===== src/rtl/sico_if_arbiter_pkg.sv =====
// Shared constants and helpers for the SiCo stream arbiter and its round-robin picker.
package sico_if_arbiter_pkg;

    localparam logic [0:0] ST_IDLE  = 1'b0;
    localparam logic [0:0] ST_GRANT = 1'b1;

    // $clog2 that never returns less than one bit
    function automatic int unsigned clog2_min1(input int unsigned n);
        return (n <= 2) ? 1 : $clog2(n);
    endfunction

endpackage


===== src/rtl/sico_rr_pick.sv =====
// Combinational round-robin picker: first set request scanning ptr, ptr+1, ... modulo N.
module sico_rr_pick
    import sico_if_arbiter_pkg::*;
#(
    parameter int unsigned N    = 2,
    parameter int unsigned ID_W = 1
) (
    input  logic [N-1:0]    req_i,
    input  logic [ID_W-1:0] ptr_i,
    output logic            any_c,
    output logic [ID_W-1:0] idx_c
);

    logic [31:0] cand;

    always_comb begin
        any_c = 1'b0;
        idx_c = '0;
        cand  = '0;
        for (int unsigned k = 0; k < N; k++) begin
            cand = 32'(ptr_i) + k;
            if (cand >= N) begin
                cand = cand - N;
            end
            if (!any_c && req_i[cand[ID_W-1:0]]) begin
                any_c = 1'b1;
                idx_c = cand[ID_W-1:0];
            end
        end
    end

endmodule


===== src/rtl/sico_if_arbiter.sv =====
// Round-robin arbiter sharing one SiCo valid/hold stream between N requesters,
// with bounded bursts and a source tag on the downstream side.
module sico_if_arbiter
    import sico_if_arbiter_pkg::*;
#(
    parameter  int unsigned N     = 2,
    parameter  int unsigned WIDTH = 16,
    parameter  int unsigned BURST = 4,
    localparam int unsigned ID_W  = clog2_min1(N)
) (
    input  logic                 clk_i,
    input  logic                 rst_ni,
    input  logic [N-1:0]         req_valid_i,
    input  logic [N*WIDTH-1:0]   req_data_i,
    output logic [N-1:0]         req_hold_o,
    output logic                 valid_o,
    output logic [WIDTH-1:0]     data_o,
    output logic [ID_W-1:0]      src_o,
    input  logic                 hold_i,
    output logic                 busy_o
);

    localparam int unsigned CNT_W    = clog2_min1(BURST + 1);
    localparam int unsigned LAST_CNT = (BURST == 0) ? 0 : BURST - 1;

    logic [0:0]       state_q, state_d;
    logic [ID_W-1:0]  g_q, g_d;
    logic [ID_W-1:0]  ptr_q, ptr_d;
    logic [CNT_W-1:0] cnt_q, cnt_d;

    logic             pick_any;
    logic [ID_W-1:0]  pick_idx;
    logic             grant_c;
    logic             g_valid_c;
    logic             xfer_c;
    logic [WIDTH-1:0] data_arr [N];

    sico_rr_pick #(
        .N    (N),
        .ID_W (ID_W)
    ) u_pick (
        .req_i (req_valid_i),
        .ptr_i (ptr_q),
        .any_c (pick_any),
        .idx_c (pick_idx)
    );

    for (genvar i = 0; i < N; i++) begin : g_lane
        assign data_arr[i]   = req_data_i[i*WIDTH +: WIDTH];
        // only the granted lane sees downstream back-pressure; everyone else waits
        assign req_hold_o[i] = ~(grant_c && (g_q == ID_W'(i))) | hold_i;
    end

    assign grant_c   = (state_q == ST_GRANT);
    assign g_valid_c = req_valid_i[g_q];
    assign xfer_c    = grant_c && g_valid_c && !hold_i;

    // Downstream side is a pass-through of the granted lane
    always_comb begin
        valid_o = grant_c && g_valid_c;
        data_o  = grant_c ? data_arr[g_q] : '0;
        src_o   = g_q;
        busy_o  = grant_c;
    end

    // Next-state: grant on any request, release on burst end or requester withdrawal
    always_comb begin
        state_d = state_q;
        g_d     = g_q;
        ptr_d   = ptr_q;
        cnt_d   = cnt_q;
        if (state_q == ST_IDLE) begin
            if (pick_any) begin
                state_d = ST_GRANT;
                g_d     = pick_idx;
                cnt_d   = '0;
            end
        end else begin
            if (!g_valid_c || (xfer_c && (BURST != 0) && (cnt_q == CNT_W'(LAST_CNT)))) begin
                state_d = ST_IDLE;
                cnt_d   = '0;
                ptr_d   = (g_q == ID_W'(N - 1)) ? '0 : g_q + ID_W'(1);
            end else if (xfer_c) begin
                cnt_d = cnt_q + CNT_W'(1);
            end
        end
    end

    always_ff @(posedge clk_i or negedge rst_ni) begin
        if (!rst_ni) begin
            state_q <= ST_IDLE;
            g_q     <= '0;
            ptr_q   <= '0;
            cnt_q   <= '0;
        end else begin
            state_q <= state_d;
            g_q     <= g_d;
            ptr_q   <= ptr_d;
            cnt_q   <= cnt_d;
        end
    end

endmodule

===== config.mk =====
export PLATFORM = asap7
export DESIGN_NAME = sico_if_arbiter
export DESIGN_NICKNAME = d
export VERILOG_FILES = /design/src/rtl/sico_if_arbiter_pkg.sv /design/src/rtl/sico_rr_pick.sv /design/src/rtl/sico_if_arbiter.sv
export SDC_FILE = /design/constraint.sdc
export NUM_CORES = 1
export LEC_CHECK = 0
export BUFFER_PORTS_ARGS = -buffer_cell BUFx2_ASAP7_75t_R
export CAP_MARGIN = 20
export CELL_PAD_IN_SITES_DETAIL_PLACEMENT = 0
export CELL_PAD_IN_SITES_GLOBAL_PLACEMENT = 1
export CORE_MARGIN = 1.5
export CORE_UTILIZATION = 26
export CORNER = BC
export CTS_BUF_LIST = BUFx8_ASAP7_75t_R BUFx16f_ASAP7_75t_R
export DETAILED_ROUTE_END_ITERATION = 10
export GPL_ROUTABILITY_DRIVEN = 0
export HOLD_SLACK_MARGIN = 5.0
export PLACE_DENSITY = 0.75
export SETUP_SLACK_MARGIN = 15.0
export SYNTH_ARGS = -nofsm -noshare
export SYNTH_HDL_FRONTEND = slang
export SYNTH_SLANG_ARGS = --single-unit

===== constraint.sdc =====
# times in ps, capacitances in fF
create_clock -name clk_i -period 150 [get_ports clk_i]
set_input_delay 30 -clock clk_i [delete_from_list [all_inputs] [get_ports clk_i]]
set_output_delay 30 -clock clk_i [all_outputs]
set_load 5 [all_outputs]

### Word level (Yosys, flattened, before mapping)

Cells that the tools add are included.

* bits in registers: 6
* input port bits: 37
* output and inout bits: 21

* add/sub/neg operators: 5
* order comparisons: 6
* eq/ne operators: 2
* multiplexer cells: 24
* bitwise operators: 7
* reduce and logical (&&, ||, !) cells: 14

Operators by type and width (number)
* $mux W16: 4
* $mux W1: 16
* $mux W3: 4
* $logic_and A1 B1 Y1: 6
* $lt A1 B2 Y1 const B: 3
* $reduce_and A2 Y1: 3
* $ge A2 B2 Y1 const B: 2
* $not A1 Y1: 4
* $add A3 B1 Y3 const B: 1
* $eq A3 B2 Y1 const B: 1
* $logic_not A1 Y1: 3
* $ne A3 B1 Y1 const B: 1
* $add A1 B1 Y2 const B: 1
* $ge A1 B2 Y1 const B: 1
* $not A1 Y2: 1
* $or A1 B1 Y1: 2
* $reduce_bool A2 Y1: 1
* $sub A1 B1 Y1 const B: 2
* $add A1 B1 Y1 const B: 1
* $logic_or A1 B1 Y1: 1

### Logic depth before layout (Yosys ltp)

* depth after elaboration: 10
* mapped depth: 5
* gate-level depth less buffers: 4

### By module

Synthesis repeated with hierarchy kept, for this count alone.

* cells, all modules: 96
* area, all modules: 10.410 um2

By module, submodules not included
* sico_if_arbiter: instances 1, cells an instance 93, area each 10.162 um2
* sico_rr_pick: instances 1, cells an instance 3, area each 0.248 um2

### Least setup slack after synthesis

No wires, ideal clock.

* kind: register to output
* start point: register g_q, in the netlist src_o
* end point: output port data_o[13]
* arrival: 128.9 ps
* slack: -8.9 ps
* stages on the path, launching flop included: 6
* cells stage by stage: DFFASRHQNx1 BUFx6f BUFx2 AND2x2 AO21x1 AND2x2

* word-level cells in the longest chain between the ends: 5

Ends and longest elaborated chain
* start: declaration: line sico_if_arbiter.sv:27 `logic [ID_W-1:0] g_q, g_d;`
* start signal: assignment: line sico_if_arbiter.sv:97 `g_q <= g_d;`
* $not A1 Y2 (implied by the code): line sico_if_arbiter.sv:61 `data_o = grant_c ? data_arr[g_q] : '0;`
* $mux W16 (implied by the code) (3 in a row): line sico_if_arbiter.sv:61
* $mux W16: line sico_if_arbiter.sv:61
* end: declaration: line sico_if_arbiter.sv:17 `output logic [WIDTH-1:0] data_o,`

No other way between the ends. The select of a mux whose other input is x is not followed.

### Worst setup path in the final report

* start point: register g_q, in the netlist src_o
* end point: output port data_o[7]

Same word-level chain as after synthesis.

==> impl_metrics.sql <==
INSERT INTO impl_metrics (metric_group, metric, value, unit) VALUES
('cells_and_area', 'nNetsFinal', '211', ''),
('timing', 'period_minus_slack', '195.0', 'ps'),
('clock_tree', 'clock-root-buffer', 'BUFx8_ASAP7_75t_R', ''),
('clock_tree', 'cts.htree.levels', '1', ''),
('setup_path', 'timing.setup.critical_path_class', 'reg2out', ''),
('cells_and_area', 'layout.cells.non_filler', '216', ''),
('timing', 'setup_slack', '-45.01', 'ps'),
('timing', 'finalSetupViolations', '24', ''),
('synthesis', 'synth_largest_area_cell', 'AND2x2_ASAP7_75t_R', ''),
('route', 'post_drt_wl_per_cell', '1.602', 'um'),
('timing', 'rsz0062_at_grt', 'true', ''),
('global_route', 'globalRoute.totalOverflow', '0', ''),
('synthesis', 'syn-cell-area', '10.24', 'um^2'),
('setup_path', 'r2r-start', 'src_o$_DFFE_PN0P_', ''),
('global_route', 'first_global_vias', '1157', ''),
('synthesis', 'synth_seq_area_share', '0.2222', ''),
('route', 'number_of_design_rule_violations_left_after_detail_routing', '0', ''),
('timing', 'clock.fmax', '5.128', 'GHz'),
('setup_path', 'cp_data_required_time', '120', 'ps'),
('timing', 'fin_hold_ws', '7.158', 'ps'),
('setup_path', 'rrSetupSlack', '-12', 'ps'),
('setup_path', 'critical_path_arrival', '165', 'ps'),
('setup_path', 'critical_path.cell_chain', 'BUFx3 -> AND2x4 -> AO21x1 -> AND2x2 -> BUFx6f', ''),
('timing', 'clock_skew', '0.5446', 'ps'),
('clock_tree', 'numCtsBuffers', '3', ''),
('synthesis', 'synth_seq_cells', '6', ''),
('min_path', 'worstHoldPathType', 'in2async', ''),
('global_route', 'globalRouteTotalUtil', '0.05187', ''),
('power', 'power.density_cell_area', '64780', 'nW/um^2'),
('setup_path', 'critical-path-top-delay-family', 'flip-flops', ''),
('synthesis', 'largest_cells_by_area_after_synthesis', 'AND2x2_ASAP7_75t_R 27%, DFFASRHQNx1_ASAP7_75t_R 22%, AO21x1_ASAP7_75t_R 15%', ''),
('setup_path', 'element_type_at_the_critical_path_end', 'output port', ''),
('synthesis', 'synthesis.yosys.warnings', '1', ''),
('clock_tree', 'clkLatencyLatePin', '31', 'ps'),
('route', 'vias', '1111', ''),
('setup_path', 'timing.rr.end', 'cnt_q[2]$_DFFE_PN0P_', ''),
('power', 'vdd_ir_drop_max', '15.53', 'mV'),
('timing', 'tightest_slew', '31.13', 'ps'),
('flow_run', 'max_cap_viol_count', '0', ''),
('cells_and_area', 'post-route-util', '0.5538', ''),
('route', 'dr.pass1.iters', '2', ''),
('floorplan', 'die-area', '86.01', 'um^2'),
('run_status', 'status', 'finished, violations left', ''),
('place', 'dp_slack', '-14.53', 'ps'),
('timing', 'timing.setup.tns', '-838.2', 'ps'),
('floorplan', 'placementRows', '22', ''),
('setup_path', 'critical-path-slowest-cell', 'DFFASRHQNx1_ASAP7_75t_R', ''),
('clock_tree', 'clk_pin_slew_worst_paths', '7', 'ps'),
('route', 'dr.first_iter.drc_count', '9', ''),
('setup_path', 'crit_path_max_fanout', '7', ''),
('route', 'drt_wl_total', '346', 'um'),
('route', 'drt-vias-per-instance', '5.144', ''),
('setup_path', 'worst_setup_path_start_kind', 'register', ''),
('cells_and_area', 'drive_above_1_share', '0.7151', ''),
('run_status', 'failed_checks', 'setup timing', ''),
('cells_and_area', 'multi_input_area', '7.859', 'um^2'),
('place', 'detailedPlacementHpwl', '291.5', 'um'),
('setup_path', 'slowest_delay', '49', 'ps'),
('floorplan', 'effective_utilization_at_floorplan', '0.2775', ''),
('route', 'ant_nets', '0', ''),
('cells_and_area', 'fillCellCount', '202', ''),
('floorplan', 'die-height', '9.274', 'um'),
('route', 'wl_m2', '131', 'um'),
('power', 'leakagePower', '14.81', 'nW'),
('cells_and_area', 'antennaDiodeCount', '0', ''),
('clock_tree', 'cts_sinks', '6', ''),
('floorplan', 'floorplan.io_pins', '58', ''),
('floorplan', 'chipWidth', '9.274', 'um'),
('place', 'numPortBuffers', '57', ''),
('synthesis', 'yosysTopAreaCellShare', '0.2735', ''),
('place', 'place_inst', '207', '');
registers in the layout, summed over array words and instances, names as in the netlist:
register	cells
ptr_q	1
busy_o	1
cnt_q	3
src_o	1
repair_timing:
item,in CTS,in global routing
gates resized for setup,64,8
setup buffers,3,0
hold buffers,1,0
pin swaps,8,1
endpoints found under the hold margin,6,0
endpoints found under the setup margin,25,26
gates cloned,2,0
final cells by class:
cell class / instances / area share
Multi-Input combinational cell: 74 / 0.3847
Sequential cell: 6 / 0.1113
Tie cell: 6 / 0.01285
Inverter: 5 / 0.01213
Clock buffer: 3 / 0.02570
Timing Repair Buffer: 78 / 0.3904
Tap cell: 44 / 0.06281
Yosys cell counts (all sizes together):
library cell and n:
OR2 1, AND2 33, AO32 1, BUF 6, XNOR2 1, OA31 1, INV 5, OAI21 3
OR5 1, AO21 18, OA21 1, DFFASRHQN 6, AOI22 1, NAND2 2, TIEHI 1, AOI21 2
NOR2 2, OR3 7
power breakdown:
part	internal (mW)	switching, mW	leakage, nW	total (mW)
logic	0.631	0.476	13.7	1.11
clock network	0.0899	0.0241	0.457	0.114
registers	0.0824	0.0205	0.661	0.103
total	0.803	0.520	14.8	1.32
per-stage QoR:
step,cell area (um^2),total power [mW]
after global placement,17.45,0.9726
after floorplan,11.26,0.7704
after global routing,20.43,1.370
after detailed placement,17.45,0.9790
final,20.43,1.323
after CTS,20.16,1.310
kinds of logic after synthesis:
logic type	share of synthesized area
buffers and inverters	0.08120
DFF	0.2222
AOI/OAI and AO/OA	0.2678
xor gates and xnor gates	0.01567
and+or+nand+nor	0.4088
other	0.004274
how the worst max path moves through the flow:
stage          cells after the start          to         startpoint  slack, ps
2_1_floorplan                      5  data_o[10]  src_o$_DFFE_PN0P_          1
3_3_place_gp                       5   data_o[2]  src_o$_DFFE_PN0P_        -14
3_5_place_dp                       5   data_o[2]  src_o$_DFFE_PN0P_        -15
4_1_cts                            5   data_o[7]  src_o$_DFFE_PN0P_        -45
5_1_grt                            5   data_o[5]  src_o$_DFFE_PN0P_        -49
6_report                           5   data_o[7]  src_o$_DFFE_PN0P_        -45
cell usage in the layout, fill, tap and decap left out:
master,count
NOR2x2_ASAP7_75t_R,1
AOI22x1_ASAP7_75t_R,1
AO21x1_ASAP7_75t_R,18
BUFx8_ASAP7_75t_R,3
OA31x2_ASAP7_75t_R,1
XNOR2x2_ASAP7_75t_R,1
OAI21x1_ASAP7_75t_R,3
DFFASRHQNx1_ASAP7_75t_R,6
OR3x2_ASAP7_75t_R,2
INVx2_ASAP7_75t_R,2
BUFx4f_ASAP7_75t_R,2
AOI21x1_ASAP7_75t_R,2
TIEHIx1_ASAP7_75t_R,6
AND2x2_ASAP7_75t_R,19
OA21x2_ASAP7_75t_R,1
BUFx2_ASAP7_75t_R,37
NOR2x1_ASAP7_75t_R,1
AND2x4_ASAP7_75t_R,14
BUFx3_ASAP7_75t_R,11
BUFx6f_ASAP7_75t_R,28
OR2x2_ASAP7_75t_R,1
INVx1_ASAP7_75t_R,3
OR5x1_ASAP7_75t_R,1
OR3x1_ASAP7_75t_R,5
AO32x1_ASAP7_75t_R,1
NAND2x1_ASAP7_75t_R,2
metal layers:
| layer | vias to the layer above | part of all wire | track usage |
|---|---|---|---|
| M3 | 85 | 0.42 | 0.09524 |
| M1 | 459 | - | - |
| M5 | 0 | 0.092 | 0.02867 |
| M2 | 537 | 0.38 | 0.1091 |
| M6 | 0 | 0 | 0 |
| M4 | 30 | 0.10 | 0.02158 |
| M7 | - | 0 | 0 |
No activity file was read; power rests on OpenSTA's default activity.
